==> config.mk <==
export PLATFORM = asap7
export DESIGN_NAME = key_event_module_flat
export DESIGN_NICKNAME = d
export VERILOG_FILES = /design/src/rtl/key_event_if.sv /design/src/rtl/key_event_module.sv /design/src/flat_wrapper.sv
export SDC_FILE = /design/constraint.sdc
export NUM_CORES = 1
export LEC_CHECK = 0
export ABC_CLOCK_PERIOD_IN_PS = 560
export BUFFER_PORTS_ARGS = -buffer_cell BUFx2_ASAP7_75t_R
export CORE_ASPECT_RATIO = 1.4
export CORE_MARGIN = 1.2
export CORE_UTILIZATION = 65
export CORNER = TC
export DETAILED_ROUTE_END_ITERATION = 16
export PLACE_DENSITY_LB_ADDON = 0.05
export SETUP_SLACK_MARGIN = 10.0
export SYNTH_ARGS = -nofsm -noshare
export SYNTH_HDL_FRONTEND = slang
export SYNTH_SLANG_ARGS = --single-unit
==> constraint.sdc <==
# times in ps, capacitances in fF
create_clock -name clk -period 560 [get_ports clk]
set_input_delay 112 -clock clk [delete_from_list [all_inputs] [get_ports clk]]
set_output_delay 112 -clock clk [all_outputs]
set_load 0.5 [all_outputs]
==> src/rtl/key_event_if.sv <==
// Key level inputs and the single event channel of the clock-setting UI.
// master is the key event controller; slave is the key source / event consumer.
interface key_event_if #(
  parameter int N_KEYS = 4,
  parameter int CODE_W = 2
);
  logic [N_KEYS-1:0] key_in;
  logic              key_valid;
  logic [CODE_W-1:0] key_code;
  logic              key_long;
  logic              key_rpt;
  logic              busy;

  modport master (
    input  key_in,
    output key_valid, key_code, key_long, key_rpt, busy
  );

  modport slave (
    output key_in,
    input  key_valid, key_code, key_long, key_rpt, busy
  );
endinterface

==> src/rtl/key_event_module.sv <==
// Grants one debounced active-low key at a time and turns it into short, long
// and auto-repeat events on a single registered event channel.
module key_event_module #(
  parameter int N_KEYS     = 4,
  parameter int CODE_W     = 2,
  parameter int CNT_W      = 26,
  parameter int LONG_CNT   = 50000000,
  parameter int REPEAT_CNT = 10000000
) (
  input  logic       clk,
  input  logic       rst_n,
  key_event_if.master kif
);

  typedef enum logic [1:0] {
    WAIT_REL = 2'd0,
    IDLE     = 2'd1,
    PRESS    = 2'd2,
    REPEAT   = 2'd3
  } state_t;

  localparam logic [CNT_W-1:0] LONG_LAST   = CNT_W'(LONG_CNT - 1);
  localparam logic [CNT_W-1:0] REPEAT_LAST = CNT_W'(REPEAT_CNT - 1);

  state_t            state_reg;
  logic [CNT_W-1:0]  cnt_reg;
  logic              valid_reg;
  logic [CODE_W-1:0] code_reg;
  logic              long_reg;
  logic              rpt_reg;
  logic              busy_reg;

  logic [CODE_W-1:0] grant_idx;
  logic              all_released;
  logic              granted_released;

  // Scan from the top down so the lowest pressed index is the one left standing.
  always_comb begin
    grant_idx = '0;
    for (int i = N_KEYS - 1; i >= 0; i--) begin
      if (!kif.key_in[i]) begin
        grant_idx = CODE_W'(i);
      end
    end
  end

  assign all_released     = &kif.key_in;
  assign granted_released = kif.key_in[code_reg];

  always_ff @(posedge clk or negedge rst_n) begin
    if (!rst_n) begin
      state_reg <= WAIT_REL;
      cnt_reg   <= '0;
      valid_reg <= 1'b0;
      code_reg  <= '0;
      long_reg  <= 1'b0;
      rpt_reg   <= 1'b0;
      busy_reg  <= 1'b0;
    end else begin
      valid_reg <= 1'b0;
      long_reg  <= 1'b0;
      rpt_reg   <= 1'b0;
      busy_reg  <= 1'b1;
      case (state_reg)
        WAIT_REL: begin
          if (all_released) begin
            state_reg <= IDLE;
            busy_reg  <= 1'b0;
          end
        end
        IDLE: begin
          if (!all_released) begin
            code_reg  <= grant_idx;
            cnt_reg   <= '0;
            state_reg <= PRESS;
          end else begin
            busy_reg  <= 1'b0;
          end
        end
        PRESS: begin
          // Release wins over the terminal count, so a late release is still short.
          if (granted_released) begin
            valid_reg <= 1'b1;
            state_reg <= WAIT_REL;
          end else if (cnt_reg == LONG_LAST) begin
            valid_reg <= 1'b1;
            long_reg  <= 1'b1;
            cnt_reg   <= '0;
            state_reg <= REPEAT;
          end else begin
            cnt_reg   <= cnt_reg + 1'b1;
          end
        end
        REPEAT: begin
          if (granted_released) begin
            state_reg <= WAIT_REL;
          end else if (cnt_reg == REPEAT_LAST) begin
            valid_reg <= 1'b1;
            long_reg  <= 1'b1;
            rpt_reg   <= 1'b1;
            cnt_reg   <= '0;
          end else begin
            cnt_reg   <= cnt_reg + 1'b1;
          end
        end
        default: begin
          state_reg <= WAIT_REL;
        end
      endcase
    end
  end

  assign kif.key_valid = valid_reg;
  assign kif.key_code  = code_reg;
  assign kif.key_long  = long_reg;
  assign kif.key_rpt   = rpt_reg;
  assign kif.busy      = busy_reg;

endmodule

==> src/flat_wrapper.sv <==
// flat-port wrapper written by rule: the top's interface ports become plain ports
module key_event_module_flat 
#(
  parameter int N_KEYS     = 4,
  parameter int CODE_W     = 2,
  parameter int CNT_W      = 26,
  parameter int LONG_CNT   = 50000000,
  parameter int REPEAT_CNT = 10000000
)
  (clk, rst_n, kif_key_in, kif_key_valid, kif_key_code, kif_key_long, kif_key_rpt, kif_busy);
  key_event_if #(.N_KEYS(N_KEYS), .CODE_W(CODE_W)) kif_i ();
  input  logic clk;
  input  logic rst_n;
  input wire logic [$bits(kif_i.key_in)-1:0] kif_key_in;
  output wire logic [$bits(kif_i.key_valid)-1:0] kif_key_valid;
  output wire logic [$bits(kif_i.key_code)-1:0] kif_key_code;
  output wire logic [$bits(kif_i.key_long)-1:0] kif_key_long;
  output wire logic [$bits(kif_i.key_rpt)-1:0] kif_key_rpt;
  output wire logic [$bits(kif_i.busy)-1:0] kif_busy;
  assign kif_i.key_in = kif_key_in;
  assign kif_key_valid = kif_i.key_valid;
  assign kif_key_code = kif_i.key_code;
  assign kif_key_long = kif_i.key_long;
  assign kif_key_rpt = kif_i.key_rpt;
  assign kif_busy = kif_i.busy;
  key_event_module #(.N_KEYS(N_KEYS), .CODE_W(CODE_W), .CNT_W(CNT_W), .LONG_CNT(LONG_CNT), .REPEAT_CNT(REPEAT_CNT)) u_core (.clk(clk), .rst_n(rst_n), .kif(kif_i));
endmodule
## Word-level counts from Yosys, hierarchy flattened

Cells that the tools add are included.

- Bits in registers: 34
- Latch bits: 0
- Bits in writable memories: 0
- ROM bits: 0
- Output and inout bits: 6
- Memories kept: 0

- Add/subtract/negate cells: 1
- $mul: 0
- Div/mod/pow operators: 0
- $lt $le $gt $ge: 1
- Equal/unequal tests: 11
- Shifts and indexed selects: 0
- Multiplexer cells: 28
- Bitwise gates (word level): 1
- Reductions and logical operators: 7

Operators by type and width:

| kind | number |
|---|---|
| $mux W26 | 5 |
| $pmux W26 S3 | 1 |
| $add A26 B1 Y26 const B | 1 |
| $eq A26 B24 Y1 const B | 1 |
| $eq A26 B26 Y1 const B | 1 |
| $mux W2 | 9 |
| $reduce_and A4 Y1 | 3 |
| $mux W1 | 9 |
| $pmux W2 S4 | 1 |
| $ne A2 B2 Y1 const B | 3 |
| $eq A2 B2 Y1 const B | 2 |
| $ne A2 B1 Y1 const B | 2 |
| $pmux W1 S2 | 2 |
| $lt A2 B3 Y1 const B | 1 |
| $ne A3 B1 Y1 const B | 1 |
| $reduce_bool A3 Y1 | 1 |
| $bmux W1 S2 | 1 |
| $eq A2 B1 Y1 const B | 1 |
| $logic_not A2 Y1 | 1 |
| $reduce_and A2 Y1 | 1 |
| $reduce_or A2 Y1 | 1 |
| $not A1 Y1 | 1 |

## Depth between registers and ports, before layout

Gate-level depths: netlist (run 1).

- Depth after elaboration: 4
- Depth in mapped cells: 8
- Gate-level depth less buffers: 6

## Worst setup path after synthesis (run 1)

No wires, ideal clock.

- Path type: input port to flip-flop
- Start point: input kif_key_in[0]
- End point: register u_core.cnt_reg[20]
- Arrival time: 334.1 ps
- Data required time: 540.3 ps
- Path slack: 206.2 ps
- Cell stages on the path: 7
- Buffers on the path: 1
- Path through: AND4x1 > NOR3x1 > AOI221x1 > INVx2 > BUFx3 > NAND2x1 > OA211x2

- Cells in the longest elaborated chain, start to end: 4
- Elaborated cells on any way between the ends: 7
- Those cells by class: 3 x eq/ne; 2 x mux; 2 x reduce/logical

RTL lines:

| element | RTL line | source |
|---|---|---|
| start: declaration | flat_wrapper.sv:14 | `input wire logic [$bits(kif_i.key_in)-1:0] kif_key_in;` |
| $bmux W1 S2 | key_event_module.sv:48 | `assign granted_released = kif.key_in[code_reg];` |
| $mux W1 (implied by the code) | key_event_module.sv:48 |  |
| $ne A2 B2 Y1 (no line) | - |  |
| $reduce_and A4 Y1 (no line) * | - |  |
| end signal: assignment | key_event_module.sv:91 | `cnt_reg <= cnt_reg + 1'b1;` |
| end signal: assignment | key_event_module.sv:103 | `cnt_reg <= cnt_reg + 1'b1;` |
| end: declaration | key_event_module.sv:26 | `logic [CNT_W-1:0] cnt_reg;` |

Every way passes the cells marked *; elsewhere a longest branch is shown, timed or not. The select of a mux whose other input is x is not followed.
A chain may end at the register's enable or synchronous reset.

## Worst setup path in the final report (run 1)

- Start point: register u_core.state_reg[1]
- End point: register u_core.cnt_reg[20]

- Cells in the longest elaborated chain, start to end: 3
- Elaborated cells on any way between the ends: 9
- Those cells by class: 6 x eq/ne; 1 x mux; 2 x reduce/logical

RTL lines:

| element | RTL line | source |
|---|---|---|
| start: declaration | key_event_module.sv:25 | `state_t state_reg;` |
| start signal: assignment | key_event_module.sv:52 | `state_reg <= WAIT_REL;` |
| start signal: assignment | key_event_module.sv:67 | `state_reg <= IDLE;` |
| start signal: assignment | key_event_module.sv:75 | `state_reg <= PRESS;` |
| $eq A2 B2 Y1 or $eq A2 B1 Y1 (tied branches) | key_event_module.sv:64 | `case (state_reg)` |
| $ne A2 B2 Y1 (no line) or $reduce_bool A3 Y1 (tied branches) | - |  |
| $reduce_and A4 Y1 (no line) | - |  |

Parallel ways exist; a longest one is shown, timed or not.

==> out/results.ini, run 1 <==
[cts]
clkSinkCount=34
clock_latency_ps=53
htreeDepth=2
cts_buffers=5
cts_resized=0
root_buffer=BUFx2
cts_max_path_buffers=2
cts_setup_buffers=0
cts_tree=built
clk_pin_slew_ps=33
cts_hold_buf=0

[synthesis]
synth_async_sr_flop_share=1.00
synth_area_um2=30.8
postSynthCellCount=230
syn_avg_cell_area_um2=0.134
yosysTopAreaCell=DFFASRHQNx1
synth_top_area_share=0.418
synth.distinct_cells=30
yosysSeqAreaShare=0.418
ys_warn_count=1
synth-main-ff-cell=DFFASRHQNx1
ys_ff_latch=34
ys_top_cells_by_area=DFFASRHQNx1, INVx1, OA211x2

[routing]
ant_nets=0
dr_wl_m3_um=323
routedWlPerCell_um=1.76
num_vias=2291
dr_wl_m4_um=51
drt_drc_violations_left=0
wl_um=579
drt_iter0_markers=37
drt-m2-wl_um=188
firstDrtPassIters=2
vias_per_cell=6.96

[final_layout]
fin_cells=329
final_area_um2=34.7
drive_gt1_frac=0.203
largest_register_ffs=26
syn_to_final_growth_pct=12.4
finalNetCount=276
final_cell_mix=DFFASRHQNx1, TIEHIx1, INVx1, OR3x1, BUFx2
utilization=0.766
n_antenna_cell=0

[global_route]
grt_max_degree=35
track_usage=0.0859
gr-total-overflow=0
grt_pass1_vias=2059
grt_pass1_wl_um=947

[power]
power_frac_seq=0.390
internal-power_mw=0.0984
ir_drop_v=0.00265
p_comb_frac=0.312
switching_share=0.408
p_sw_mw=0.0678
powerDensity_nw_per_um2=4790
p_clk_frac=0.298
p_leak_nw=23.1
p_total_mw=0.166

[sta]
finalHoldViolations=0
rsz0062_at_grt=false
final_max_slew_viol_count=0
tightest_slew_ps=164
setup_tns_ps=0
fin_ws_ps=132
finalSetupViolCount=0
skew_ps=5.43
max_freq_ghz=2.34
timing.hold.ws_ps=74.8
finalCritPeriodShare=0.763
maxSlewHeadroom=0.488
layout_min_cycle_time_ps=428

[placement]
post-dp-hpwl_um=429
post-place-ws_ps=104
place.gp.congestion=0.520
placed_area_um2=33.8
portBuffers=11
placedCellCount=321

[floorplanning]
num_rows=29
die_y_um=10.5
die_w_um=8.22
initial_utilization=0.682
io_pins=12
fp.coreArea_um2=45.2
dieArea_um2=86.7

[setup_path]
r2r-start=u_core.state_reg[1]$_DFFE_PN0P_
path_max_fanout=18
r2r_cells=6
endpoint=u_core.cnt_reg[20]$_DFFE_PN0P_
startpoint=u_core.state_reg[1]$_DFFE_PN0P_
crit_type=reg -> reg
ff2ff_setup_slack_ps=132
endpoint_kind=flip-flop
cp.required_ps=597
cp-start-kind=flip-flop
worstPathArrival_ps=465
worst_r2r_endpoint=u_core.cnt_reg[20]$_DFFE_PN0P_

[status]
status=finished, final reports clean

[min_path]
hp-class=reg -> reg

[job]
drv_cap=0

-- worst min path at each step --
stage                                         from                              to  cells past startpoint
finish              u_core.cnt_reg[16]$_DFFE_PN0P_  u_core.cnt_reg[16]$_DFFE_PN0P_                      1
global route        u_core.cnt_reg[16]$_DFFE_PN0P_  u_core.cnt_reg[16]$_DFFE_PN0P_                      1
CTS                 u_core.cnt_reg[16]$_DFFE_PN0P_  u_core.cnt_reg[16]$_DFFE_PN0P_                      1
detailed placement  u_core.cnt_reg[16]$_DFFE_PN0P_  u_core.cnt_reg[16]$_DFFE_PN0P_                      1
global placement    u_core.cnt_reg[16]$_DFFE_PN0P_  u_core.cnt_reg[16]$_DFFE_PN0P_                      1
floorplan           u_core.cnt_reg[16]$_DFFE_PN0P_  u_core.cnt_reg[16]$_DFFE_PN0P_                      1
-- worst max-delay path, cell delays in order (launching register included) --
cell and delay [ps]:
DFFASRHQNx1 92, INVx1 49, AND2x2 33, AOI221x1 79
INVx2 82, AND4x1 44, OA211x2 27
-- Yosys cell counts (4+ instances only) --
cell / instances
OR3x1: 16
OR5x1: 4
INVx1: 33
AND3x1: 13
NAND2x1: 10
AND4x1: 9
AND2x2: 5
DFFASRHQNx1: 34
AOI21x1: 4
OA21x2: 6
OA211x2: 12
NOR2x1: 13
OR2x2: 6
OAI21x1: 10
OR4x1: 13
BUFx2: 9
AO21x1: 14
-- power groups by stage --
stage	sequential (mW)	combinational (mW)	clock, mW
finish	0.0648	0.0519	0.0495
CTS	0.0647	0.0518	0.0497
global route	0.0655	0.0548	0.0515
global placement	0.0661	0.0509	0
floorplan	0.0616	0.0516	0
detailed placement	0.0663	0.0516	0
-- metal layers --
metal | up-vias | track usage | share of wire
M1 | 862 | - | -
M2 | 1259 | 0.175 | 0.32
M3 | 153 | 0.193 | 0.56
M4 | 17 | 0.0186 | 0.088
M5 | 0 | 0.0291 | 0.029
M6 | 0 | 0 | 0
M7 | - | 0 | 0
-- logic make-up (layout without fill, tap and decap cells) --
family / count (synthesis) / count (layout) / synth area share
compound gates: 55 / 55 / 0.212
buf+inv: 46 / 54 / 0.0823
flops: 34 / 34 / 0.418
other cells: 1 / 34 / 0.00142
simple gates: 94 / 94 / 0.287
-- area by class of cell --
cell class / count / area [µm²]
fill: 257 / 10.6
clock buffer: 7 / 0.773
tie: 34 / 1.49
multi-input combinational: 149 / 15.4
sequential: 34 / 12.9
timing repair buffer: 12 / 0.889
inverter: 34 / 1.50
clock inverter: 1 / 0.0729
tap: 58 / 1.69
Note: power is estimated with default switching activity, not from simulation.
==> run 2: changes to the inputs <==
Settings changed: ABC_AREA set to 1, ABC_CLOCK_PERIOD_IN_PS 560 to 390, CORE_UTILIZATION 65 to 56.
Clock period 560 ps to 390 ps, I/O delays scaled along.
==> run 2 against run 1 <==
Combinational power rose to 2.9 times the previous value; wire length unchanged; highest routed layer unchanged; clock skew down 1.1 ps.
==> out/results.ini, run 2 <==
[routing]
dr_wl_m3_um=322  ; -0.31%
drt-m2-wl_um=204  ; +8.5%
drt_drc_violations_left=0  ; unchanged
ant_nets=0  ; unchanged
maxUsedRoutingLayer=M5
dr_wl_m4_um=32  ; -37%
vias_per_cell=5.81  ; -17%
drt_iter0_markers=31  ; -16%
routedWlPerCell_um=1.50  ; -15%
firstDrtPassIters=2  ; unchanged
num_vias=2236  ; -2.4%
wl_um=579  ; unchanged

[final_layout]
final_cell_mix=NOR2x1, INVx1, NAND2x1, DFFASRHQNx1, TIEHIx1
n_antenna_cell=0  ; unchanged
syn_to_final_growth_pct=13.1
finalNetCount=322  ; +17%
drive_gt1_frac=0.174  ; -0.0295
final_common_cell=NOR2x1
largest_register_ffs=26  ; unchanged

[setup_path]
cp-start-kind=flip-flop
ff2ff_setup_slack_ps=53  ; -79 ps
endpoint_kind=flip-flop
path_max_fanout=9  ; -9
cp.required_ps=422  ; -175 ps
worstPathArrival_ps=369  ; -96 ps
crit_type=reg -> reg

[global_route]
grt_pass1_vias=2239  ; +8.7%
gr-total-overflow=0  ; unchanged
grt_max_degree=35  ; unchanged
track_usage=0.0731  ; -0.0129
grt_pass1_wl_um=975  ; +3.0%

[sta]
skew_ps=4.32  ; -1.11 ps
max_freq_ghz=2.97  ; +27%
rsz0062_at_grt=false
setup_tns_ps=0  ; unchanged
finalSetupViolCount=0  ; unchanged
final_max_slew_viol_count=0  ; unchanged
maxSlewHeadroom=0.516  ; +0.0288
finalHoldViolations=0  ; unchanged
tightest_slew_ps=155  ; -9.20 ps
finalCritPeriodShare=0.863  ; +0.0998
fin_ws_ps=53.3  ; -79.1 ps
layout_min_cycle_time_ps=337  ; -90.9 ps

[synthesis]
synth_area_um2=35.0  ; +13%
synth.distinct_cells=28  ; -6.7%
ys_warn_count=1  ; unchanged
synth_common_cells=NOR2x1, INVx1, NAND2x1, DFFASRHQNx1, OAI21x1
yosysTopAreaCell=DFFASRHQNx1
postSynthCellCount=268  ; +17%
synth_top_area_share=0.368  ; -0.0496
yosysSeqAreaShare=0.368  ; -0.0496
ys_ff_latch=34  ; unchanged
ys_top_cells_by_area=DFFASRHQNx1, NOR2x1, NAND2x1
synth-main-ff-cell=DFFASRHQNx1
synth_most_common_cell=NOR2x1
synth_async_sr_flop_share=1.00  ; unchanged
syn_avg_cell_area_um2=0.131  ; -2.6%

[cts]
cts_setup_buffers=0  ; unchanged
htreeDepth=2  ; unchanged
clock_latency_ps=52  ; -2 ps
root_buffer=BUFx2
cts_tree=built
cts_max_path_buffers=2  ; unchanged
cts_resized=0  ; unchanged
cts_hold_buf=0  ; unchanged
cts_buffers=5  ; unchanged
clkSinkCount=34  ; unchanged
clk_pin_slew_ps=31  ; -2 ps

[power]
p_leak_nw=25.9  ; +12%
ir_drop_v=0.00219  ; -18%
powerDensity_nw_per_um2=7720  ; +61%

[job]
drv_cap=0  ; unchanged

[floorplanning]
num_rows=34  ; +17%
initial_utilization=0.579  ; -0.103
die_y_um=11.8  ; +11%
io_pins=12  ; unchanged
dieArea_um2=107  ; +23%
fp.coreArea_um2=60.5  ; +34%
die_w_um=9.08  ; +10%

[placement]
post-place-ws_ps=45.2  ; -58.7 ps
place.gp.congestion=0.575  ; +10%
post-dp-hpwl_um=471  ; +10%
portBuffers=11  ; unchanged

[status]
status=finished, final reports clean

[min_path]
hp-class=in -> async

[run 2: cell families (layout without fill, tap and decap cells)]
kind of cell / count (synthesis) / after routing / share of synthesized area
AO/OA/AOI/OAI: 45 / 45 / 0.145
XOR/XNOR: 10 / 10 / 0.0458
buffers and inverters: 45 / 61 / 0.0633
flip-flops: 34 / 34 / 0.368
other: 1 / 34 / 0.00125
AND/OR/NAND/NOR: 133 / 133 / 0.376
[run 2: worst max-delay path: stages (launching register included)]
cell	delay, ps
DFFASRHQNx1	76
NOR2x1	34
NAND2x1	35
NOR3x1	32
INVx1	27
OAI21x1	18
INVx1	33
NOR2x2	39
AOI21x1	20
[run 2: cell type report]
type / instances / area (µm²)
Inverter: 40 / 1.82
Timing Repair Buffer: 13 / 0.977
Multi-Input combinational cell: 188 / 19.8
Tie cell: 34 / 1.49
Sequential cell: 34 / 12.9
Fill cell: 372 / 20.9
Clock buffer: 7 / 0.510
Tap cell: 68 / 1.98
Clock inverter: 1 / 0.0729
[run 2: power breakdown]
part	internal, mW	switching (mW)
combinational	0.0499	0.101
clock	0.0191	0.0335
sequential	0.0847	0.0177
[run 2: metrics by stage]
stage / util / instances / cell area, µm² / power [mW] / hold WS, ps
after floorplan: - / 301 / 36.4 / 0.239 / 56.8
after global placement: 0.645 / 377 / 39.0 / 0.256 / 58.8
after detailed placement: 0.645 / 377 / 39.0 / 0.257 / 59.5
after CTS: 0.655 / 385 / 39.6 / 0.309 / 47.3
after global routing: 0.655 / 385 / 39.6 / 0.320 / 43.8
final: 0.655 / 385 / 39.6 / 0.306 / 43.8
[run 2: routing by layer]
metal | global-route usage | up-vias
M6 | 0 | 0
M2 | 0.140 | 1239
M3 | 0.168 | 74
M1 | - | 909
M4 | 0.0178 | 14
M7 | 0 | -
M5 | 0.0253 | 0
[run 2: path summary, 6_finish.rpt]
check | end | cells past startpoint | start
max | u_core.cnt_reg[14]$_DFFE_PN0P_ | 8 | u_core.cnt_reg[0]$_DFFE_PN0P_
min | u_core.kif.key_long$_DFF_PN0_ | 1 | rst_n
max reg2reg | u_core.cnt_reg[14]$_DFFE_PN0P_ | 8 | u_core.cnt_reg[0]$_DFFE_PN0P_
min reg2reg | u_core.cnt_reg[6]$_DFFE_PN0P_ | 1 | u_core.cnt_reg[6]$_DFFE_PN0P_
max in group asynchronous | u_core.cnt_reg[3]$_DFFE_PN0P_ | 1 | rst_n
min in group clk | u_core.cnt_reg[6]$_DFFE_PN0P_ | 1 | u_core.cnt_reg[6]$_DFFE_PN0P_
==> run 3: changes to the inputs <==
Settings changed: ABC_CLOCK_PERIOD_IN_PS 390 to 420, CORE_UTILIZATION 56 to 65.
Clock period 390 ps to 420 ps, I/O delays scaled along.
==> run 3 against run 2 <==
Fmax fell by 1.9%; die area fell by 11%; sequential share of layout area about the same; global-route usage up 0.80 points; clock skew increased by 1.9 ps; wire length is 2.6% higher; worst hold slack better by 10 ps; power fell by 1.7%; utilization rose by 11 points; non-clock buffer count is the same; design area is 0.15% higher; critical endpoint unchanged; highest routed layer unchanged; clock-buffer cell count rose by 1.
==> out/results.ini, run 3 (same netlist as run 2, synthesis figures left out) <==
[status]
status=finished, final reports clean

[sta]
finalSetupViolCount=0  ; unchanged
tightest_slew_ps=148  ; -6.90 ps
setup_tns_ps=0  ; unchanged
max_freq_ghz=2.92  ; -1.9%
fin_ws_ps=77.0  ; +23.6 ps
layout_min_cycle_time_ps=343  ; +6.38 ps
final_max_slew_viol_count=0  ; unchanged
skew_ps=6.23  ; +1.91 ps
maxSlewHeadroom=0.538  ; +0.0216
finalCritPeriodShare=0.817  ; -0.0465
rsz0062_at_grt=false
finalHoldViolations=0  ; unchanged

[routing]
dr_wl_m4_um=37  ; +16%
num_vias=2328  ; +4.1%
vias_per_cell=6.14  ; +5.8%
drt_iter0_markers=22  ; -29%
dr_wl_m3_um=350  ; +8.7%
wl_um=594  ; +2.6%
ant_nets=0  ; unchanged
routedWlPerCell_um=1.57  ; +4.2%
firstDrtPassIters=4  ; +2
drt-m2-wl_um=197  ; -3.4%
drt_drc_violations_left=0  ; unchanged
maxUsedRoutingLayer=M5

[power]
ir_drop_v=0.00234  ; +7.1%
powerDensity_nw_per_um2=7580  ; -1.9%
p_leak_nw=26.3  ; +1.6%
p_total_mw=0.300  ; -1.7%

[final_layout]
drive_gt1_frac=0.174  ; unchanged
final_area_um2=39.6  ; +0.15%
finalNetCount=322  ; unchanged
largest_register_ffs=26  ; unchanged
syn_to_final_growth_pct=13.3
n_antenna_cell=0  ; unchanged
final_common_cell=NOR2x1
final_cell_mix=NOR2x1, INVx1, NAND2x1, DFFASRHQNx1, TIEHIx1
utilization=0.769  ; +0.115

[job]
drv_cap=0  ; unchanged

[placement]
post-place-ws_ps=68.6  ; +23.4 ps
post-dp-hpwl_um=475  ; +0.83%
portBuffers=11  ; unchanged
place.gp.congestion=0.534  ; -7.1%
placed_area_um2=38.8  ; -0.45%

[cts]
cts_resized=0  ; unchanged
clkSinkCount=34  ; unchanged
clk_pin_slew_ps=34  ; +2 ps
cts_setup_buffers=0  ; unchanged
clock_latency_ps=52  ; about the same
cts_buffers=5  ; unchanged
cts_tree=built
cts_max_path_buffers=2  ; unchanged
root_buffer=BUFx2
htreeDepth=2  ; unchanged
cts_hold_buf=0  ; unchanged

[global_route]
grt_pass1_vias=2222  ; -0.76%
grt_pass1_wl_um=1000  ; +2.6%
track_usage=0.0811  ; +0.00801
grt_max_degree=35  ; unchanged
gr-total-overflow=0  ; unchanged

[setup_path]
path_common_cell=INVx1
cp.depth=8  ; unchanged
path_max_fanout=9  ; unchanged
critPathBufInv=2  ; unchanged
cpPeakStageDelay_ps=76  ; about the same
cp-start-kind=flip-flop
crit_type=reg -> reg
path_cells=NOR2x1, NAND2x1, NOR3x1, INVx1, OAI21x1, INVx1, NOR2x2, AOI21x1
cp.required_ps=452  ; +30 ps
endpoint_kind=flip-flop
worstPathArrival_ps=375  ; +6 ps
r2r_cells=8  ; unchanged
cp_top_family=simple AND/OR/NAND/NOR gates
critPathSlowestCell=DFFASRHQNx1

[min_path]
hp-class=in -> async

[floorplanning]
dieArea_um2=95.3  ; -11%
fp.coreArea_um2=51.5  ; -15%
die_w_um=8.60  ; -5.3%
die_y_um=11.1  ; -5.7%
num_rows=31  ; -8.8%
io_pins=12  ; unchanged
initial_utilization=0.679  ; +0.101

[run 3: changes by cell type in the layout (fill, tap and decap cells not counted)]
| cell | before | now |
|---|---|---|
| BUFx2 | 18 | 17 |
| BUFx10 | 0 | 1 |
| INVx3 | 1 | 0 |
| BUFx8 | 0 | 1 |
[run 3: path summary, 6_finish.rpt]
| path | start | end | slack [ps] |
|---|---|---|---|
| max in group asynchronous | rst_n | u_core.cnt_reg[9]$_DFFE_PN0P_ | 333 |
| setup reg to reg | u_core.cnt_reg[0]$_DFFE_PN0P_ | u_core.cnt_reg[14]$_DFFE_PN0P_ | 77 |
| min in group clk | u_core.cnt_reg[6]$_DFFE_PN0P_ | u_core.cnt_reg[6]$_DFFE_PN0P_ | 57 |
| hold reg to reg | u_core.cnt_reg[6]$_DFFE_PN0P_ | u_core.cnt_reg[6]$_DFFE_PN0P_ | 57 |
| hold / removal | rst_n | u_core.cnt_reg[23]$_DFFE_PN0P_ | 54 |
| setup / recovery | u_core.cnt_reg[0]$_DFFE_PN0P_ | u_core.cnt_reg[14]$_DFFE_PN0P_ | 77 |
[run 3: metal layers]
layer | track usage | vias to the layer above
M1 | - | 909
M2 | 0.161 | 1297
M3 | 0.195 | 109
M4 | 0.0139 | 13
M5 | 0.0182 | 0
M6 | 0 | 0
M7 | 0 | -
[run 3: area by class of cell]
class                           count  area [µm²]
Timing Repair Buffer               13       0.977
Sequential cell                    34        12.9
Tap cell                           62        1.81
Tie cell                           34        1.49
Multi-Input combinational cell    188        19.8
Clock buffer                        8       0.816
Fill cell                         277        11.9
Inverter                           40        1.82
[run 3: report_power, final]
group | switching, mW | total [mW] | internal [mW] | leakage [nW]
clock network | 0.0313 | 0.0636 | 0.0323 | 0.955
registers | 0.0163 | 0.0950 | 0.0787 | 5.02
logic | 0.0955 | 0.142 | 0.0463 | 20.3
total | 0.143 | 0.300 | 0.157 | 26.3
[run 3: worst reg2reg max path, delay by kind of cell, from the launching register on]
family / cells / stage delay [ps]
flip-flops: 1 / 76
AND/OR/NAND/NOR: 4 / 146
AO/OA/AOI/OAI: 2 / 40
buffers and inverters: 2 / 62
[run 3: stage by stage]
stage	cells	hold WS (ps)
3_3_place_gp	371	59.3
4_1_cts	379	55.0
2_1_floorplan	301	57.0
5_1_grt	379	54.8
6_report	379	54.0
3_5_place_dp	371	59.8
